`src/rtl/branch_pkg.sv`:
```
// Shared types for the branch tracker: FSM states, queued branch entries
// and default sizing.
package branch_pkg;

   localparam int DEF_DEPTH = 4;
   localparam int DEF_PC_W  = 32;
   localparam int DEF_CNT_W = 16;

   typedef enum logic [0:0] {
      IDLE      = 1'b0,
      WAIT_PRED = 1'b1
   } state_t;

   // The entry layout follows the package PC width.
   typedef struct packed {
      logic [DEF_PC_W-1:0] pc;
      logic                pred;
   } entry_t;

   function automatic logic is_wrong(input entry_t e, input logic taken);
      return e.pred != taken;
   endfunction

endpackage

```
`src/rtl/branch_tracker_if.sv`:
```
// Fetch / predictor / execute signals of the branch tracker, with debug
// visibility of the FSM state and queue occupancy.
interface branch_tracker_if
   import branch_pkg::*;
#(
   parameter int PC_W  = DEF_PC_W,
   parameter int CNT_W = DEF_CNT_W,
   parameter int DEPTH = DEF_DEPTH
);
   // Handshakes: a transfer happens on a rising edge where valid && ready.
   // Ready never depends on the valid of the same channel; fetch_ready does
   // depend on resolve_valid because resolution wins the predictor port.
   logic                     fetch_valid;
   logic [PC_W-1:0]          fetch_pc;
   logic                     fetch_ready;
   logic                     pred_request;
   logic                     pred_result;
   logic                     pred_taken;
   logic                     pred_in;
   logic                     predict_valid;
   logic                     predict_taken;
   logic                     resolve_valid;
   logic                     resolve_taken;
   logic                     resolve_ready;
   logic                     mispredict;
   logic [PC_W-1:0]          mispredict_pc;
   logic [CNT_W-1:0]         resolved_cnt;
   logic [CNT_W-1:0]         mispredict_cnt;
   state_t                   dbg_state;
   logic [$clog2(DEPTH):0]   dbg_count;

   modport slave (
      input  fetch_valid, fetch_pc, pred_in, resolve_valid, resolve_taken,
      output fetch_ready, pred_request, pred_result, pred_taken,
             predict_valid, predict_taken, resolve_ready, mispredict,
             mispredict_pc, resolved_cnt, mispredict_cnt, dbg_state, dbg_count
   );

   modport master (
      output fetch_valid, fetch_pc, pred_in, resolve_valid, resolve_taken,
      input  fetch_ready, pred_request, pred_result, pred_taken,
             predict_valid, predict_taken, resolve_ready, mispredict,
             mispredict_pc, resolved_cnt, mispredict_cnt, dbg_state, dbg_count
   );

endinterface

```
`src/rtl/branch_fifo.sv`:
```
// In-order queue of predicted branches with push, pop and a synchronous
// flush that wins over both.
module branch_fifo
   import branch_pkg::*;
#(
   parameter int  DEPTH = DEF_DEPTH,
   localparam int AW    = $clog2(DEPTH)
) (
   input  logic        clk,
   input  logic        rst,
   input  logic        i_push,
   input  logic        i_pop,
   input  logic        i_flush,
   input  entry_t      i_data,
   output entry_t      o_head,
   output logic        o_full,
   output logic        o_empty,
   output logic [AW:0] o_count
);

   entry_t        r_mem [DEPTH];
   logic [AW-1:0] r_wr_ptr;
   logic [AW-1:0] r_rd_ptr;
   logic [AW:0]   r_count;
   logic          w_do_push;
   logic          w_do_pop;

   assign o_full    = (r_count == (AW+1)'(DEPTH));
   assign o_empty   = (r_count == '0);
   assign o_count   = r_count;
   assign o_head    = r_mem[r_rd_ptr];
   assign w_do_push = i_push && !o_full && !i_flush;
   assign w_do_pop  = i_pop && !o_empty && !i_flush;

   always_ff @(posedge clk) begin
      if (w_do_push) r_mem[r_wr_ptr] <= i_data;
   end

   // Pointers wrap naturally because DEPTH is a power of two.
   always_ff @(posedge clk or posedge rst) begin
      if (rst) begin
         r_wr_ptr <= '0;
         r_rd_ptr <= '0;
         r_count  <= '0;
      end else if (i_flush) begin
         r_wr_ptr <= '0;
         r_rd_ptr <= '0;
         r_count  <= '0;
      end else begin
         if (w_do_push) r_wr_ptr <= r_wr_ptr + AW'(1);
         if (w_do_pop)  r_rd_ptr <= r_rd_ptr + AW'(1);
         r_count <= r_count + (AW+1)'(w_do_push) - (AW+1)'(w_do_pop);
      end
   end

endmodule

```
`src/rtl/branch_tracker.sv`:
```
// Fetch-side branch tracker: requests predictions, queues them in order and
// trains the predictor on resolution, redirecting fetch on a wrong guess.
module branch_tracker
   import branch_pkg::*;
#(
   parameter int DEPTH = DEF_DEPTH,
   parameter int PC_W  = DEF_PC_W,
   parameter int CNT_W = DEF_CNT_W
) (
   input logic              clk,
   input logic              rst,
   branch_tracker_if.slave  bus
);

   localparam int AW = $clog2(DEPTH);

   state_t            r_state;
   state_t            w_state_nxt;
   logic [PC_W-1:0]   r_fetch_pc;
   logic              r_mispredict;
   logic [PC_W-1:0]   r_mispredict_pc;
   logic [CNT_W-1:0]  r_resolved_cnt;
   logic [CNT_W-1:0]  r_mispredict_cnt;

   entry_t            w_head;
   entry_t            w_new_entry;
   logic              w_full;
   logic              w_empty;
   logic [AW:0]       w_count;
   logic              w_resolve_acc;
   logic              w_wrong;
   logic              w_fetch_ready;
   logic              w_fetch_acc;
   logic              w_push;
   logic              w_predict_valid;

   assign w_resolve_acc = bus.resolve_valid && !w_empty;
   assign w_wrong       = w_resolve_acc && is_wrong(w_head, bus.resolve_taken);
   // Resolution owns the predictor port, so a pending resolve blocks fetch.
   assign w_fetch_ready = (r_state == IDLE) && !w_full && !r_mispredict &&
                          !(bus.resolve_valid && !w_empty);
   assign w_fetch_acc   = bus.fetch_valid && w_fetch_ready;
   // A redirect on the same edge drops the in-flight capture.
   assign w_push        = (r_state == WAIT_PRED) && !w_wrong;
   assign w_new_entry   = '{pc: r_fetch_pc, pred: bus.pred_in};

   branch_fifo #(.DEPTH(DEPTH)) u_fifo (
      .clk     (clk),
      .rst     (rst),
      .i_push  (w_push),
      .i_pop   (w_resolve_acc),
      .i_flush (w_wrong),
      .i_data  (w_new_entry),
      .o_head  (w_head),
      .o_full  (w_full),
      .o_empty (w_empty),
      .o_count (w_count)
   );

   always_comb begin
      w_state_nxt     = r_state;
      w_predict_valid = 1'b0;
      case (r_state)
         IDLE: begin
            if (w_fetch_acc) w_state_nxt = WAIT_PRED;
         end
         WAIT_PRED: begin
            w_predict_valid = 1'b1;
            w_state_nxt     = IDLE;
         end
         default: w_state_nxt = IDLE;
      endcase
   end

   always_ff @(posedge clk or posedge rst) begin
      if (rst) begin
         r_state          <= IDLE;
         r_fetch_pc       <= '0;
         r_mispredict     <= 1'b0;
         r_mispredict_pc  <= '0;
         r_resolved_cnt   <= '0;
         r_mispredict_cnt <= '0;
      end else begin
         r_state      <= w_state_nxt;
         r_mispredict <= w_wrong;
         if (w_fetch_acc)   r_fetch_pc      <= bus.fetch_pc;
         if (w_wrong)       r_mispredict_pc <= w_head.pc;
         if (w_resolve_acc) r_resolved_cnt  <= r_resolved_cnt + CNT_W'(1);
         if (w_wrong)       r_mispredict_cnt <= r_mispredict_cnt + CNT_W'(1);
      end
   end

   assign bus.fetch_ready    = w_fetch_ready;
   assign bus.pred_request   = w_fetch_acc;
   assign bus.pred_result    = w_resolve_acc;
   assign bus.pred_taken     = bus.resolve_taken;
   assign bus.predict_valid  = w_predict_valid;
   assign bus.predict_taken  = w_predict_valid && bus.pred_in;
   assign bus.resolve_ready  = !w_empty;
   assign bus.mispredict     = r_mispredict;
   assign bus.mispredict_pc  = r_mispredict_pc;
   assign bus.resolved_cnt   = r_resolved_cnt;
   assign bus.mispredict_cnt = r_mispredict_cnt;
   assign bus.dbg_state      = r_state;
   assign bus.dbg_count      = w_count;

endmodule

```
`src/flat_wrapper.sv`:
```
// flat-port wrapper written by rule: the top's interface ports become plain ports
module branch_tracker_flat import branch_pkg::*;
#(
   parameter int DEPTH = DEF_DEPTH,
   parameter int PC_W  = DEF_PC_W,
   parameter int CNT_W = DEF_CNT_W
)
  (clk, rst, bus_fetch_valid, bus_fetch_pc, bus_pred_in, bus_resolve_valid, bus_resolve_taken, bus_fetch_ready, bus_pred_request, bus_pred_result, bus_pred_taken, bus_predict_valid, bus_predict_taken, bus_resolve_ready, bus_mispredict, bus_mispredict_pc, bus_resolved_cnt, bus_mispredict_cnt, bus_dbg_state, bus_dbg_count);
  branch_tracker_if #(.PC_W(PC_W), .CNT_W(CNT_W), .DEPTH(DEPTH)) bus_i ();
  input logic clk;
  input logic rst;
  input wire logic [$bits(bus_i.fetch_valid)-1:0] bus_fetch_valid;
  input wire logic [$bits(bus_i.fetch_pc)-1:0] bus_fetch_pc;
  input wire logic [$bits(bus_i.pred_in)-1:0] bus_pred_in;
  input wire logic [$bits(bus_i.resolve_valid)-1:0] bus_resolve_valid;
  input wire logic [$bits(bus_i.resolve_taken)-1:0] bus_resolve_taken;
  output wire logic [$bits(bus_i.fetch_ready)-1:0] bus_fetch_ready;
  output wire logic [$bits(bus_i.pred_request)-1:0] bus_pred_request;
  output wire logic [$bits(bus_i.pred_result)-1:0] bus_pred_result;
  output wire logic [$bits(bus_i.pred_taken)-1:0] bus_pred_taken;
  output wire logic [$bits(bus_i.predict_valid)-1:0] bus_predict_valid;
  output wire logic [$bits(bus_i.predict_taken)-1:0] bus_predict_taken;
  output wire logic [$bits(bus_i.resolve_ready)-1:0] bus_resolve_ready;
  output wire logic [$bits(bus_i.mispredict)-1:0] bus_mispredict;
  output wire logic [$bits(bus_i.mispredict_pc)-1:0] bus_mispredict_pc;
  output wire logic [$bits(bus_i.resolved_cnt)-1:0] bus_resolved_cnt;
  output wire logic [$bits(bus_i.mispredict_cnt)-1:0] bus_mispredict_cnt;
  output wire logic [$bits(bus_i.dbg_state)-1:0] bus_dbg_state;
  output wire logic [$bits(bus_i.dbg_count)-1:0] bus_dbg_count;
  assign bus_i.fetch_valid = bus_fetch_valid;
  assign bus_i.fetch_pc = bus_fetch_pc;
  assign bus_i.pred_in = bus_pred_in;
  assign bus_i.resolve_valid = bus_resolve_valid;
  assign bus_i.resolve_taken = bus_resolve_taken;
  assign bus_fetch_ready = bus_i.fetch_ready;
  assign bus_pred_request = bus_i.pred_request;
  assign bus_pred_result = bus_i.pred_result;
  assign bus_pred_taken = bus_i.pred_taken;
  assign bus_predict_valid = bus_i.predict_valid;
  assign bus_predict_taken = bus_i.predict_taken;
  assign bus_resolve_ready = bus_i.resolve_ready;
  assign bus_mispredict = bus_i.mispredict;
  assign bus_mispredict_pc = bus_i.mispredict_pc;
  assign bus_resolved_cnt = bus_i.resolved_cnt;
  assign bus_mispredict_cnt = bus_i.mispredict_cnt;
  assign bus_dbg_state = bus_i.dbg_state;
  assign bus_dbg_count = bus_i.dbg_count;
  branch_tracker #(.DEPTH(DEPTH), .PC_W(PC_W), .CNT_W(CNT_W)) u_core (.clk(clk), .rst(rst), .bus(bus_i));
endmodule
```
`config.mk`:
```
export PLATFORM = asap7
export DESIGN_NAME = branch_tracker_flat
export DESIGN_NICKNAME = d
export VERILOG_FILES = /design/src/rtl/branch_pkg.sv /design/src/rtl/branch_tracker_if.sv /design/src/rtl/branch_fifo.sv /design/src/rtl/branch_tracker.sv /design/src/flat_wrapper.sv
export SDC_FILE = /design/constraint.sdc
export NUM_CORES = 1
export LEC_CHECK = 0
export ABC_AREA = 1
export BUFFER_PORTS_ARGS = -buffer_cell BUFx4_ASAP7_75t_R
export CAP_MARGIN = 20
export CELL_PAD_IN_SITES_DETAIL_PLACEMENT = 0
export CELL_PAD_IN_SITES_GLOBAL_PLACEMENT = 1
export CORE_ASPECT_RATIO = 0.75
export CORE_MARGIN = 1
export CORE_UTILIZATION = 48
export CORNER = BC
export CTS_CLUSTER_DIAMETER = 20
export DETAILED_ROUTE_END_ITERATION = 6
export PLACE_DENSITY = 0.82
export SYNTH_ARGS = -nofsm -noshare
export SYNTH_HDL_FRONTEND = slang
export SYNTH_HIERARCHICAL = 1
export SYNTH_MINIMUM_KEEP_SIZE = 0
export SYNTH_SLANG_ARGS = --single-unit
```
`constraint.sdc`:
```
# times in ps, capacitances in fF
create_clock -name clk -period 500 [get_ports clk]
set_input_delay 50 -clock clk [delete_from_list [all_inputs] [get_ports clk]]
set_output_delay 50 -clock clk [all_outputs]
set_load 1 [all_outputs]
```
`asap7_excerpts/config.mk`:
```
# Excerpt of asap7/config.mk
# The design's config.mk overrides what is set with ?=.
export DONT_USE_CELLS          = *x1p*_ASAP7* *xp*_ASAP7*
export DONT_USE_CELLS          += SDF* ICG*
export IO_PLACER_H             ?= M4
export IO_PLACER_V             ?= M5
export MIN_ROUTING_LAYER       ?= M2
export MIN_CLK_ROUTING_LAYER   ?= M4
export MAX_ROUTING_LAYER       ?= M7
```
`asap7_excerpts/tech.lef`:
```
# Excerpt of asap7/lef/asap7_tech_1x_201209.lef
LAYER M1
  TYPE ROUTING ;
  DIRECTION VERTICAL ;
  PITCH 0.036 ;
  WIDTH 0.018 ;
END M1
LAYER M2
  TYPE ROUTING ;
  DIRECTION HORIZONTAL ;
  WIDTH 0.018 ;
  PITCH 0.045 0.036 ;
END M2
LAYER M3
  TYPE ROUTING ;
  DIRECTION VERTICAL ;
  PITCH 0.036 ;
  WIDTH 0.018 ;
END M3
LAYER M4
  TYPE ROUTING ;
  DIRECTION HORIZONTAL ;
  PITCH 0.048 ;
  WIDTH 0.024 ;
END M4
LAYER M5
  TYPE ROUTING ;
  DIRECTION VERTICAL ;
  PITCH 0.048 ;
  WIDTH 0.024 ;
END M5
LAYER M6
  TYPE ROUTING ;
  DIRECTION HORIZONTAL ;
  PITCH 0.064 ;
  WIDTH 0.032 ;
END M6
LAYER M7
  TYPE ROUTING ;
  DIRECTION VERTICAL ;
  PITCH 0.064 ;
  WIDTH 0.032 ;
  TYPE ROUTING ;
  DIRECTION VERTICAL ;
END M7
# Excerpt of asap7/lef/asap7sc7p5t_28_R_1x_220121a.lef
SITE asap7sc7p5t
  CLASS CORE ;
  SIZE 0.054 BY 0.270 ;
END asap7sc7p5t
```
`asap7_excerpts/setRC.tcl`:
```
# Excerpt of asap7/setRC.tcl
# Resistance in kohm and capacitance in fF, per um of wire. Final timing uses extracted values instead.
set_layer_rc -layer M2 -resistance 4.62311E-02 -capacitance 1.84542E-01
set_layer_rc -layer M3 -resistance 3.63251E-02 -capacitance 1.53955E-01
set_layer_rc -layer M4 -resistance 2.03083E-02 -capacitance 1.89434E-01
set_layer_rc -layer M5 -resistance 1.93005E-02 -capacitance 1.71593E-01
set_layer_rc -layer M6 -resistance 1.18619E-02 -capacitance 1.76146E-01
set_layer_rc -layer M7 -resistance 1.25311E-02 -capacitance 1.47030E-01
set_wire_rc -signal -resistance 3.23151E-02 -capacitance 1.73323E-01
set_wire_rc -clock -resistance 5.13971E-02 -capacitance 1.44549E-01
```
`asap7_excerpts/cells.lib`:
```
/* An excerpt, not the whole library; the values are those that the flow read. Cells: for some kinds
   of gate, the type with the most total area after synthesis of run 1. It also covers part of the
   worst setup path after layout of run 1. Some of that path's arcs have their delay table, in full.
   Further tables are examples, with their first few index points only. Units and nominal
   conditions, the same in each file, are given once. Everything else is left out. */
/* asap7/lib/NLDM/asap7sc7p5t_AO_RVT_FF_nldm_211120.lib.gz */
library (asap7sc7p5t_AO_RVT_FF_nldm_211120) {
  delay_model : table_lookup;
  capacitive_load_unit (1,ff);
  leakage_power_unit : "1pW";
  time_unit : "1ps";
  voltage_unit : "1V";
  nom_temperature : 0;
  nom_voltage : 0.77;
  operating_conditions (PVT_0P77V_0C) {
    process : 1;
    temperature : 0;
    voltage : 0.77;
  }
  cell (AO21x1_ASAP7_75t_R) {
    area : 0.08748;
    leakage_power () {
      value : 82.0151;
    }
    pin (Y) {
      direction : output;
      function : "(A1 * A2) + (B)";
      max_capacitance : 46.08;
    }
    pin (A1) {
      direction : input;
      capacitance : 0.620008;
    }
    pin (A2) {
      direction : input;
      capacitance : 0.634173;
    }
    pin (B) {
      direction : input;
      capacitance : 0.634463;
    }
  }
}
/* asap7/lib/NLDM/asap7sc7p5t_INVBUF_RVT_FF_nldm_220122.lib.gz */
library (asap7sc7p5t_INVBUF_RVT_FF_nldm_211120) {
  lu_table_template (delay_template_7x7_x1) {
    variable_1 : input_net_transition;
    variable_2 : total_output_net_capacitance;
  }
  cell (INVx1_ASAP7_75t_R) {
    area : 0.04374;
    pin (Y) {
      direction : output;
      function : "!A";
      max_capacitance : 46.08;
      timing () {
        related_pin : "A";
        timing_sense : negative_unate;
        timing_type : combinational;
        cell_fall (delay_template_7x7_x1) {
          index_1 ("5, 10, 20, 40, 80, 160, 320");
          index_2 ("0.72, 1.44, 2.88, 5.76, 11.52, 23.04, 46.08");
          values ( \
            "4.69356, 6.37879, 9.72935, 16.3992, 29.7051, 56.2699, 109.458", \
            "5.91043, 7.93671, 11.3697, 17.9746, 31.2557, 57.8164, 110.967", \
            "7.4414, 10.1602, 14.3589, 21.2492, 34.4354, 61.0358, 114.182", \
            "9.35102, 13.0167, 18.6943, 27.2499, 40.9069, 67.4718, 120.526", \
            "11.6061, 16.525, 24.021, 35.6269, 53.035, 80.1167, 133.667", \
            "14.0438, 20.6049, 30.6629, 45.8437, 69.4384, 104.651, 159.314", \
            "15.9662, 24.7547, 38.2493, 58.9832, 90.5531, 137.12, 207.424" \
          );
        }
      }
    }
    pin (A) {
      direction : input;
      capacitance : 0.683716;
    }
  }
}
/* asap7/lib/NLDM/asap7sc7p5t_OA_RVT_FF_nldm_211120.lib.gz */
library (asap7sc7p5t_OA_RVT_FF_nldm_211120) {
  cell (OAI21x1_ASAP7_75t_R) {
    area : 0.11664;
    leakage_power () {
      value : 91.5746;
    }
    pin (Y) {
      direction : output;
      function : "(!A1 * !A2) + (!B)";
      max_capacitance : 46.08;
    }
    pin (A1) {
      direction : input;
      capacitance : 1.23921;
    }
    pin (A2) {
      direction : input;
      capacitance : 1.07892;
    }
    pin (B) {
      direction : input;
      capacitance : 1.37889;
    }
  }
}
/* asap7/lib/NLDM/asap7sc7p5t_SIMPLE_RVT_FF_nldm_211120.lib.gz */
library (asap7sc7p5t_SIMPLE_RVT_FF_nldm_250407) {
  lu_table_template (delay_template_7x7) {
    variable_1 : input_net_transition;
    variable_2 : total_output_net_capacitance;
  }
  cell (NAND2x1_ASAP7_75t_R) {
    area : 0.08748;
    cell_leakage_power : 73.0228;
    leakage_power () {
      value : 73.0228;
    }
    pin (Y) {
      direction : output;
      function : "(!A) + (!B)";
      max_capacitance : 46.08;
      timing () {
        related_pin : "B";
        timing_sense : negative_unate;
        timing_type : combinational;
        cell_rise (delay_template_7x7) {
          index_1 ("5, 10, 20, 40, 80, 160, 320");
          index_2 ("0.72, 1.44, 2.88, 5.76, 11.52, 23.04, 46.08");
          values ( \
            "6.22961, 8.31209, 12.2772, 19.9626, 35.14, 65.3641, 125.764", \
            "7.80387, 9.91639, 13.8902, 21.6295, 36.8554, 67.1283, 127.512", \
            "10.0462, 12.84, 17.2648, 25.0184, 40.2995, 70.6058, 131.058", \
            "13.3297, 16.99, 22.7989, 31.8865, 47.2529, 77.6117, 138.115", \
            "18.2496, 23.0692, 30.6842, 42.7136, 61.0688, 91.7357, 152.261", \
            "25.8527, 32.0535, 42.1948, 58.0262, 82.2779, 119.461, 180.477", \
            "38.1517, 46.3585, 59.5284, 80.5217, 112.785, 161.697, 236.168" \
          );
        }
      }
    }
    pin (A) {
      direction : input;
      capacitance : 1.07898;
    }
    pin (B) {
      direction : input;
      capacitance : 1.08055;
    }
  }
  cell (NOR2x1_ASAP7_75t_R) {
    area : 0.08748;
    cell_leakage_power : 45.8729;
    leakage_power () {
      value : 45.8729;
    }
    pin (Y) {
      direction : output;
      function : "(!A * !B)";
      max_capacitance : 46.08;
    }
    pin (A) {
      direction : input;
      capacitance : 1.08944;
    }
    pin (B) {
      direction : input;
      capacitance : 1.10419;
    }
  }
}
/* asap7/lib/NLDM/asap7sc7p5t_SEQ_RVT_FF_nldm_220123.lib */
library (asap7sc7p5t_SEQ_RVT_FF_nldm_220123) {
  power_lut_template (passive_power_template_7x1) {
    variable_1 : input_transition_time;
  }
  cell (DFFASRHQNx1_ASAP7_75t_R) {
    area : 0.37908;
    leakage_power () {
      value : 190.671;
    }
    pin (QN) {
      direction : output;
      function : "IQN";
      max_capacitance : 46.08;
    }
    pin (CLK) {
      direction : input;
      capacitance : 0.503152;
      internal_power () {
        when : "(!D * !RESETN * !SETN * !QN)";
        rise_power (passive_power_template_7x1) {
          index_1 ("5, 10, 20");
          values ( \
            "0.3345, 0.32966, 0.324972" \
          );
        }
      }
    }
    pin (D) {
      direction : input;
      capacitance : 0.623429;
    }
    pin (RESETN) {
      direction : input;
      capacitance : 0.802909;
    }
    pin (SETN) {
      direction : input;
      capacitance : 1.16446;
    }
    ff (IQN,IQNN) {
      clear : "!SETN";
      clocked_on : "CLK";
      next_state : "!D";
      preset : "!RESETN";
    }
  }
}
```
[Cells and area after synthesis of run 1, for the excerpt's cell types]
Cells by type
  DFFASRHQNx1: count 105, total area 39.803 µm²
  AO21x1: count 232, total area 20.295 µm²
  NAND2x1: count 132, total area 11.547 µm²
  NOR2x1: count 109, total area 9.535 µm²
  OAI21x1: count 72, total area 8.398 µm²
  INVx1: count 153, total area 6.692 µm²
  other types (23): count 383, total area 66.281 µm²
  total: count 1186, total area 162.552 µm²

[Worst setup path after layout of run 1, arc by arc]
Loads are pin plus wire capacitance. Wire resistance can move a delay away from a plain table lookup.
Launch
  kind: flip-flop to flip-flop
  launch clock arrival: 72.2 ps
Arc by arc
  DFFASRHQNx1: timing arc CLK -> QN, edges rise -> rise, input wire delay 0.0 ps, slew at the input 11.8 ps, fanout 13, output load 11.94 fF, arc delay 74.4 ps
  INVx1: timing arc A -> Y, edges rise -> fall, input wire delay 0.7 ps, slew at the input 82.4 ps, fanout 2, output load 1.41 fF, arc delay 16.4 ps
  AO21x1: timing arc B -> Y, edges fall -> fall, input wire delay 0.1 ps, slew at the input 22.2 ps, fanout 1, output load 0.75 fF, arc delay 18.6 ps
  AO21x1: timing arc B -> Y, edges fall -> fall, input wire delay 0.1 ps, slew at the input 8.5 ps, fanout 1, output load 1.11 fF, arc delay 16.9 ps
  NAND2x1: timing arc A -> Y, edges fall -> rise, input wire delay 0.1 ps, slew at the input 10.4 ps, fanout 2, output load 2.17 fF, arc delay 13.5 ps
  XNOR2x2: timing arc A -> Y, edges rise -> rise, input wire delay 0.2 ps, slew at the input 18.3 ps, fanout 1, output load 2.36 fF, arc delay 24.9 ps
  NOR2x2: timing arc B -> Y, edges rise -> fall, input wire delay 0.2 ps, slew at the input 11.8 ps, fanout 7, output load 8.08 fF, arc delay 15.7 ps
  NOR2x1: timing arc B -> Y, edges fall -> rise, input wire delay 0.4 ps, slew at the input 35.6 ps, fanout 1, output load 0.71 fF, arc delay 10.9 ps
  INVx1: timing arc A -> Y, edges rise -> fall, input wire delay 0.0 ps, slew at the input 13.8 ps, fanout 1, output load 1.16 fF, arc delay 7.9 ps
  NOR2x1: timing arc B -> Y, edges fall -> rise, input wire delay 0.0 ps, slew at the input 9.3 ps, fanout 1, output load 1.47 fF, arc delay 9.3 ps
  OAI21x1: timing arc B -> Y, edges rise -> fall, input wire delay 0.1 ps, slew at the input 16.0 ps, fanout 4, output load 6.37 fF, arc delay 20.9 ps
  INVx3: timing arc A -> Y, edges fall -> rise, input wire delay 0.7 ps, slew at the input 35.8 ps, fanout 4, output load 5.93 fF, arc delay 16.5 ps
  NAND2x2: timing arc B -> Y, edges rise -> fall, input wire delay 0.5 ps, slew at the input 21.0 ps, fanout 21, output load 22.93 fF, arc delay 28.6 ps
  BUFx6f: timing arc A -> Y, edges fall -> fall, input wire delay 6.0 ps, slew at the input 63.3 ps, fanout 46, output load 49.06 fF, arc delay 32.9 ps
  NAND2x1: timing arc B -> Y, edges fall -> rise, input wire delay 22.1 ps, slew at the input 83.0 ps, fanout 1, output load 0.76 fF, arc delay 18.8 ps
  OA21x2: timing arc B -> Y, edges rise -> rise, input wire delay 0.1 ps, slew at the input 20.5 ps, fanout 1, output load 0.70 fF, arc delay 17.7 ps
At the end point
  data arrival time: 447.3 ps
  required time: 562.7 ps
  slack: 115.4 ps

==> metrics, run 1 <==
clock transition at the registers of the reported paths 13 ps; RSZ-0062 raised after global routing false; DR vias 10591; Final WS setup 115 ps; PortBufs 113; critical-path cell list INVx1, AO21x1, AO21x1, NAND2x1, XNOR2x2, NOR2x2, NOR2x1, INVx1, NOR2x1, OAI21x1, INVx3, NAND2x2, BUFx6f, NAND2x1, OA21x2; Sw Ratio 0.363; sequential element share of the synthesized area 0.482; PD cells 19200 nW/um2; Vias/cell 6.83; syn_area_per_cell 0.137 um2; GRT Total Usage 0.0863; RR Startpoint u_core/u_fifo/r_rd_ptr[1]; top_reg_cell synth DFFHQNx1; Initial Util 0.489; slowest stage delay, CP 74 ps; Setup Skew 5.17 ps; Critical Path Slowest Stage Cell DFFASRHQNx1; die area 417 um2; part of the power in registers 0.390; Crit. End Element flop; fin cells 1550; grt ovf 0; Yosys reg bits 237; Critical Path RT 563 ps; Setup Fix Bufs, Post-CTS 0; Net Switching 1.30 mW; commonest non-fill, non-tap cell in the layout AO21x1; worst hold endpoint u_core/r_fetch_pc[5]; CTS tree done; vias in the first global route 9743; Root Driver BUFx4; f_max 2.60 GHz; Worst-Margin Slew 272 ps; Max-Cap Viols 0; dpl cells 1458; Reg2Reg Depth 15; min Tclk post-route 385 ps; R2R Setup Slk 115 ps; hpwl dp 1870 um; critical path peak fanout 46; Core Region 332 um2; GP Congestion 0.527; clock share of power 0.154; clk sink count 237; largest net degree at the start of global routing 69; Post-Route Utilization 0.560; Rows 58; Die Width 23.2 um; final slew viol count 0; reg2reg end u_core/u_fifo/r_mem[2][27]; Synth area leader DFFASRHQNx1; Pre-antenna DRT Iters 4; Leak 101 nW; Yosys cell types 29; final setup fails 0; Hold Crit Start bus_fetch_pc[5]; first-pass GRT wire length 4820 um; I/O pin count 114; post-place setup slack 121 ps; wire length per cell 1.92 um; Area Overhead vs Synth 14.6%; commonest non-fill, non-tap cells in the layout AO21x1, INVx1, NAND2x1, DFFHQNx1, BUFx4; hold_buf cts 34; post-route ant nets 0; number of remaining DRC errors 0; Peak VDD IR 6.87 mV; Post-Syn Area 163 um2; final wirelength 2980 um; PostCTS Resize Cnt 0; Critical Path Source Type flop; CTS max path bufs 3; proportion of layout cells with a drive suffix above 1 0.237; Slew headroom 0.151; combinational power share 0.456; cts bufs inserted 27; Clock Latency Late Sink 74 ps; Synthesis Warnings 34; FFs w/ async S/R, synth 0.443; cell internal pwr 2.27 mW; top cells by area, synth DFFASRHQNx1, DFFHQNx1, AO21x1, NAND2x1, NOR2x1; min-delay worst type input pin to flop; Critical Path AT 447 ps; fin crit share 0.769; Post-Synthesis Cells 1186; H-tree Lvls 1; DR iter-0 viols 239; hold-critical path depth 4; Pwr Total 3.57 mW; post-synth top area share 0.245; Final Hold Vio Count 0; Nets 1453; # diodes 0; setup tns final 0 ps; Die Ht 17.9 um; status complete, no violations; Setup Crit Path Kind flop to flop
[metrics by stage]
stage | instance area, um2 | hold WS, ps
final | 186 | 5.08
after global routing | 186 | 0.0559
after CTS | 186 | 0.693
after detailed placement | 177 | 39.4
after global placement | 177 | 39.1
after floorplan | 167 | 38.0
[cell families (layout without fill, tap and decap cells)]
logic type,Yosys count,after routing,synth area share
compound gates,415,415,0.250
simple gates,277,277,0.158
flops,237,237,0.482
buf+inv,228,373,0.0832
xor+xnor,26,26,0.0257
other cells,2,105,0.000538
fa+ha+maj,1,1,0.00126
[final cells by class]
class                      count  area (um2)
sequential                   237        78.3
tap                          116        3.38
clock buffer                  44        6.11
inverter                     156        6.91
clock inverter                 5       0.262
fill                        1690         146
tie                          105        4.59
multi-input combinational    719        70.6
timing repair buffer         168        16.1
[per-layer routing]
layer / vias to the layer above / routed length [um] / GRT usage
M1: 4123 / - / -
M2: 5857 / 1280 / 0.219
M3: 495 / 1370 / 0.165
M4: 116 / 246 / 0.0246
M5: 0 / 86 / 0.0162
M6: 0 / 0 / 0
M7: - / 0 / 0
[power groups by stage]
stage / registers [mW] / logic (mW) / clock network [mW]
CTS: 1.39 / 1.64 / 0.558
floorplan: 1.38 / 1.39 / 0
finish: 1.39 / 1.63 / 0.550
global placement: 1.41 / 1.62 / 0
global route: 1.41 / 1.71 / 0.582
detailed placement: 1.41 / 1.63 / 0
[flip-flops by register name (all words and copies together), names as in the netlist]
signal,count
u_core/r_fetch_pc,32
u_core/bus.dbg_state,1
u_core/bus.mispredict_pc,32
u_core/u_fifo/r_wr_ptr,2
u_core/u_fifo/r_mem,132
u_core/u_fifo/o_count,3
u_core/bus.resolved_cnt,16
u_core/bus.mispredict_cnt,16
u_core/bus.mispredict,1
u_core/u_fifo/r_rd_ptr,2
[worst max path at each step]
| stage | startpoint | to | slack, ps | cells past startpoint |
|---|---|---|---|---|
| after floorplan | u_core/u_fifo/r_rd_ptr[0] | u_core/u_fifo/o_count[2] | 119 | 20 |
| after global placement | u_core/u_fifo/r_rd_ptr[0] | u_core/u_fifo/r_mem[2][26] | 123 | 14 |
| after detailed placement | u_core/u_fifo/r_rd_ptr[0] | u_core/u_fifo/r_mem[2][26] | 121 | 14 |
| after CTS | u_core/u_fifo/r_rd_ptr[0] | u_core/u_fifo/r_mem[1][17] | 118 | 14 |
| after global routing | u_core/u_fifo/r_rd_ptr[0] | u_core/u_fifo/r_mem[1][17] | 100 | 14 |
| final | u_core/u_fifo/r_rd_ptr[1] | u_core/u_fifo/r_mem[2][27] | 115 | 15 |
[worst max-delay path: cells and delay by family, from the launching register on]
family                    cells  cell delay [ps]
and+or+nand+nor               6               97
DFF                           1               74
AOI/OAI and AO/OA             4               74
buffers and inverters         4               74
xor gates and xnor gates      1               25
[cell usage after synthesis, drive strengths merged, types with 6 or more instances]
cell type,n
AO21,232
INV,156
NAND2,139
DFFHQN,132
NOR2,112
DFFASRHQN,105
BUF,72
OAI21,72
OA21,69
AOI21,41
XOR2,24
AND2,12
NAND3,6
No activity file was read; power rests on OpenSTA's default activity.
==> run 2, diff against run 1 <==
--- a/config.mk
+++ b/config.mk
@@ -12,11 +12,11 @@
 export CELL_PAD_IN_SITES_GLOBAL_PLACEMENT = 1
 export CORE_ASPECT_RATIO = 0.75
 export CORE_MARGIN = 1
-export CORE_UTILIZATION = 48
+export CORE_UTILIZATION = 44
 export CORNER = BC
 export CTS_CLUSTER_DIAMETER = 20
 export DETAILED_ROUTE_END_ITERATION = 6
-export PLACE_DENSITY = 0.82
+export PLACE_DENSITY = 0.8
 export SYNTH_ARGS = -nofsm -noshare
 export SYNTH_HDL_FRONTEND = slang
 export SYNTH_HIERARCHICAL = 1
==> constraint.sdc (replaced) <==
# times in ps, capacitances in fF
create_clock -name clk -period 310 [get_ports clk]
set_input_delay 31 -clock clk [delete_from_list [all_inputs] [get_ports clk]]
set_output_delay 31 -clock clk [all_outputs]
set_load 1 [all_outputs]
==> run 2 against run 1 <==
Compared with the run above: the flow now finishes with violations (negative setup slack); cell area rose by 6.3%; routed wire length rose by 6.5%; flip-flop and latch count unchanged; sequential share of layout area fell by 2.5 points; clock skew rose by 1.1 ps; largest cell class unchanged; highest routed layer unchanged.
==> metrics, run 2 (synthesized netlist as in run 1, its figures left out) <==
hold-critical path depth 3; final slew viol count 0; Rows 61; commonest non-fill, non-tap cell in the layout AO21x1; largest reg by FF count u_core/u_fifo/r_mem; Critical Path RT 356 ps; M4 Wirelength 195 um; clock transition at the registers of the reported paths 15 ps; clk sink count 237; critical path peak fanout 5; PortBufs 113; final wirelength 3170 um; PD cells 30600 nW/um2; min-delay worst type input pin to flop; Critical Path Source Type flop; Setup Skew 6.31 ps; Leak 120 nW; post-place setup slack -4.65 ps; number of remaining DRC errors 0; WL M2 1380 um; GRT Total Usage 0.0817; Max-Cap Viols 0; Clock Latency Late Sink 63 ps; commonest non-fill, non-tap cells in the layout AO21x1, INVx1, DFFHQNx1; slowest stage delay, CP 56 ps; first-pass GRT wire length 4910 um; largest net degree at the start of global routing 65; cell internal pwr 3.86 mW; combinational power share 0.479; Nets 1516; Die Width 24.2 um; failing checks negative setup slack; Slew headroom 0.360; WP depth 17; f_max 3.20 GHz; Worst-Margin Slew 205 ps; fin cells 1607; cts bufs inserted 14; Pre-antenna DRT Iters 4; largest delay contributor family on the critical path simple AND/OR/NAND/NOR gates; Initial Util 0.446; M3 Routed Length 1510 um; grt ovf 0; Peak VDD IR 8.93 mV; DR vias 10675; part of the power in registers 0.374; Setup Crit Path Kind flop to flop; Critical Path AT 358 ps; Die Ht 18.6 um; proportion of layout cells with a drive suffix above 1 0.293; Final WS setup -2.44 ps; Hold Crit Start bus_pred_in; Core Region 365 um2; DR iter-0 viols 208; CP Launch Point u_core/u_fifo/r_rd_ptr[0]; hpwl dp 2040 um; Crit. End Element flop; # diodes 0; dpl cells 1490; Vias/cell 6.64; post-route ant nets 0; fin crit share 1.01; Critical Path Slowest Stage Cell DFFASRHQNx1; CTS max path bufs 3; critical-path cell list INVx2, AO21x1, AO21x1, NAND2x1, XNOR2x2, NOR2x2, NOR2x2, INVx2, NOR2x1, OAI21x1, XOR2x2, AND2x4, INVx3, FAx1, NAND2x1, AND2x2, OA21x2; Area Overhead vs Synth 21.8%; GP Congestion 0.545; final setup fails 6; vias in the first global route 9920; RSZ-0062 raised after global routing true; clock share of power 0.147; Final Hold Vio Count 0; max reg flops 132; I/O pin count 114; Net Switching 2.21 mW; min Tclk post-route 312 ps; Root Driver BUFx8; Sw Ratio 0.364; RR Startpoint u_core/u_fifo/r_rd_ptr[0]; H-tree Lvls 1; wire length per cell 1.97 um; Reg2Reg Depth 17; WP buf/inv 3; CTS tree done; status finished, violations left; die area 451 um2
==> run 2: cell types whose count changed in the layout (fill, tap and decap cells not counted), moves of 16 or more <==
cell,delta
BUFx16f,+16
BUFx2,+19
NAND2x1,-37
NAND2x2,+37
BUFx3,+23
BUFx8,-21
==> run 2: worst paths after layout <==
kind,endpoint,slack [ps]
max in group asynchronous,u_core/bus.mispredict_pc[6],220
setup / recovery,u_core/u_fifo/o_count[2],-2
hold reg to reg,u_core/r_fetch_pc[4],39
hold / removal,u_core/u_fifo/r_mem[2][0],3
min in group asynchronous,u_core/u_fifo/o_count[0],9
setup reg to reg,u_core/u_fifo/o_count[2],-2
==> run 2: metrics by stage <==
| step | hold slack, ps | util | power, mW | TNS [ps] | area (um2) |
|---|---|---|---|---|---|
| 5_1_grt | 0.559 | 0.543 | 6.28 | -346 | 198 |
| 3_3_place_gp | 39.1 | 0.497 | 4.99 | 0 | 181 |
| 4_1_cts | 0.986 | 0.528 | 5.93 | 0 | 192 |
| 6_report | 2.97 | 0.543 | 6.07 | -5.84 | 198 |
| 2_1_floorplan | 28.4 | - | 4.53 | -3329 | 170 |
| 3_5_place_dp | 39.5 | 0.497 | 5.00 | -4.65 | 181 |
==> run 2: timing repair <==
item,in CTS,in global routing
hold endpoints to repair,49,0
gates cloned,0,11
setup endpoints to repair,2,84
pin swaps,3,2
gates resized for setup,1,54
hold buffers,68,0
setup buffers,6,8
==> run 2: layer usage <==
layer	part of all wire	vias to the layer above	track usage
M6	0	0	0
M7	0	-	0
M2	0.43	5905	0.206
M1	-	4236	-
M4	0.062	101	0.0161
M5	0.026	0	0.0135
M3	0.48	433	0.164
==> run 2: worst min-delay path, delay by kind of cell <==
kind                   cells  cell delay [ps]
buffers and inverters      2               30
AOI/OAI and AO/OA          1               16
==> run 2: layout make-up <==
class,instances,area (um2)
Clock buffer,20,5.23
Clock inverter,4,0.539
Fill cell,1914,167
Inverter,156,6.97
Multi-Input combinational cell,719,72.9
Sequential cell,237,78.3
Tap cell,122,3.56
Tie cell,105,4.59
Timing Repair Buffer,244,25.9
==> run 2: power groups by stage <==
stage | combinational (mW) | sequential [mW] | clock, mW
4_1_cts | 2.77 | 2.26 | 0.905
6_report | 2.91 | 2.27 | 0.893
3_5_place_dp | 2.71 | 2.29 | 0
3_3_place_gp | 2.70 | 2.29 | 0
5_1_grt | 3.05 | 2.29 | 0.936
2_1_floorplan | 2.29 | 2.24 | 0
==> run 3, diff against run 2 <==
--- a/config.mk
+++ b/config.mk
@@ -5,18 +5,17 @@
 export SDC_FILE = /design/constraint.sdc
 export NUM_CORES = 1
 export LEC_CHECK = 0
-export ABC_AREA = 1
 export BUFFER_PORTS_ARGS = -buffer_cell BUFx4_ASAP7_75t_R
 export CAP_MARGIN = 20
 export CELL_PAD_IN_SITES_DETAIL_PLACEMENT = 0
 export CELL_PAD_IN_SITES_GLOBAL_PLACEMENT = 1
 export CORE_ASPECT_RATIO = 0.75
 export CORE_MARGIN = 1
-export CORE_UTILIZATION = 44
+export CORE_UTILIZATION = 43
 export CORNER = BC
 export CTS_CLUSTER_DIAMETER = 20
 export DETAILED_ROUTE_END_ITERATION = 6
-export PLACE_DENSITY = 0.8
+export PLACE_DENSITY = 0.79
 export SYNTH_ARGS = -nofsm -noshare
 export SYNTH_HDL_FRONTEND = slang
 export SYNTH_HIERARCHICAL = 1
==> run 3 against run 2 <==
Compared with the run above: the flow still finishes with violations (negative setup slack); non-clock buffer count decreased by 24; worst hold slack gained 3.1 ps; clock skew grew 0.61 ps.
==> metrics, run 3 <==
status finished, violations left; failing checks negative setup slack; number of remaining DRC errors 0; Final WS setup -2.23 ps; Area Overhead vs Synth 16.8%; Critical Path Slowest Stage Cell DFFASRHQNx1; wire length per cell 2.14 um; Critical Path Source Type flop; top cells by area, synth DFFASRHQNx1, DFFHQNx1, AO21x1, INVx1, OA21x2; syn_area_per_cell 0.130 um2; Leak 109 nW; Max-Cap Viols 0; Slew headroom 0.366; Setup Skew 6.92 ps; R2R Setup Slk -2 ps; Synth area leader DFFASRHQNx1; Die Ht 18.9 um; Post-Route Utilization 0.508; # diodes 0; post-synth top area share 0.244; reg2reg end u_core/u_fifo/o_count[2]; final slew viol count 0; Peak VDD IR 9.85 mV; clk sink count 237; grt ovf 0; clock transition at the registers of the reported paths 24 ps; Root Driver BUFx8; largest net degree at the start of global routing 65; slowest stage delay, CP 57 ps; Initial Util 0.435; Post-Syn Area 163 um2; final wirelength 3510 um; Setup Crit Path Kind flop to flop; vias in the first global route 10392; Commonest cells post-synth INVx1, AO21x1, DFFHQNx1; post-route ant nets 0; FFs w/ async S/R, synth 0.443; RR Startpoint u_core/u_fifo/r_rd_ptr[0]; cts bufs inserted 14; Synthesis Warnings 34; commonest non-fill, non-tap cells in the layout INVx1, AO21x1, DFFHQNx1; Nets 1545; Worst Hold Slack 6.11 ps; Core Region 375 um2; CTS max path bufs 3; GP Congestion 0.540; PortBufs 113; most common cell type on the critical path XNOR2x2; Critical Path AT 362 ps; final setup fails 1; critical path peak fanout 6; Reg2Reg Depth 12; RSZ-0062 raised after global routing true; Vias/cell 7.07; most common cell in the synthesized netlist INVx1; top_reg_cell synth DFFHQNx1; PD cells 32600 nW/um2; DR iter-0 viols 229; Rows 62; Clock Latency Late Sink 64 ps; termination of the worst setup path u_core/u_fifo/o_count[2]; GRT Total Usage 0.0906; CTS tree done; critical-path cell list NAND2x1, OA211x2, AO21x1, XNOR2x1, OR3x1, AND2x4, XNOR2x2, OR3x1, FAx1, XNOR2x2, XNOR2x2, AND2x2; largest reg by FF count u_core/u_fifo/r_mem; I/O pin count 114; Pre-antenna DRT Iters 4; DR vias 11575; max reg flops 132; min Tclk post-route 312 ps; min-delay worst type input pin to flop; hpwl dp 2200 um; Critical Path RT 360 ps; first-pass GRT wire length 5470 um; die area 462 um2; CP Launch Point u_core/u_fifo/r_rd_ptr[0]; Yosys reg bits 237; Worst-Margin Slew 203 ps; H-tree Lvls 1; Yosys cell types 33; proportion of layout cells with a drive suffix above 1 0.326; post-place setup slack -3.96 ps; Crit. End Element flop; sequential element share of the synthesized area 0.480; commonest non-fill, non-tap cell in the layout INVx1; Post-Synthesis Cells 1254; Die Width 24.5 um; Final Hold Vio Count 0; fin crit share 1.01; f_max 3.20 GHz
-- run 3: cell types whose count changed after synthesis, moves of 44 or more --
cell / before / now
NAND2x1: 132 / 37
INVx1: 153 / 247
AO21x1: 232 / 172
OAI21x1: 72 / 4
AND3x1: 3 / 69
NOR2x1: 109 / 37
OR4x1: 0 / 44
-- run 3: worst min-delay path by stage --
stage / start / endpoint / slack (ps) / cells past startpoint
6_report: bus_fetch_pc[6] / u_core/r_fetch_pc[6] / 6 / 4
5_1_grt: rst / u_core/u_fifo/o_count[0] / 5 / 4
2_1_floorplan: rst / u_core/u_fifo/o_count[0] / 28 / 1
3_3_place_gp: u_core/bus.resolved_cnt[6] / u_core/bus.resolved_cnt[6] / 40 / 1
3_5_place_dp: u_core/bus.resolved_cnt[6] / u_core/bus.resolved_cnt[6] / 41 / 1
4_1_cts: rst / u_core/u_fifo/o_count[2] / 5 / 4
-- run 3: metal layers --
metal	up-vias	track usage	wire, um
M5	0	0.0167	88
M7	-	0	0
M3	609	0.178	1650
M1	4455	-	-
M6	0	0	0
M2	6410	0.230	1480
M4	101	0.0184	284
-- run 3: logic make-up after synthesis --
family | Yosys count | share of synthesized area
buffers and inverters | 336 | 0.109
AOI/OAI and AO/OA | 344 | 0.205
xor gates and xnor gates | 32 | 0.0324
adders and majority gates | 1 | 0.00125
DFF | 237 | 0.480
and+or+nand+nor | 302 | 0.172
other | 2 | 0.000537
-- run 3: cell type report --
class	instances	area, um2
multi-input combinational	679	67.1
inverter	249	11.0
clock inverter	6	0.671
tap	124	3.62
sequential	237	78.3
clock buffer	18	4.64
timing repair buffer	220	20.6
tie	105	4.59
fill	1961	185
-- run 3: timing repair --
| action | in CTS | in global routing |
|---|---|---|
| pin swaps | 3 | 4 |
| endpoints found under the hold margin | 42 | 0 |
| setup buffers | 1 | 0 |
| resized for setup | 0 | 1 |
| endpoints found under the setup margin | 1 | 5 |
| cloned | 0 | 0 |
| hold buffers | 67 | 0 |
-- run 3: where the power goes --
part,leakage [nW],internal [mW],switching [mW]
Clock,4.91,0.423,0.420
Sequential,33.5,2.10,0.281
Combinational,70.5,1.56,1.43
Total,109,4.08,2.13
-- run 3: per-stage QoR --
stage                     setup TNS, ps  std cells  total power [mW]  area, um2
after CTS                             0       1638              6.23        190
final                             -2.23       1638              6.21        190
after detailed placement          -3.96       1546              5.38        180
after floorplan                   -2100       1357              4.85        168
after global placement                0       1546              5.36        180
after global routing              -8.18       1638              6.42        190
-- run 3: worst max-delay path, delay by kind of cell (launching register included) --
kind            cells  cell delay [ps]
xor+xnor            4               85
compound gates      2               45
fa+ha+maj           1               20
simple gates        5               91
flops               1               57
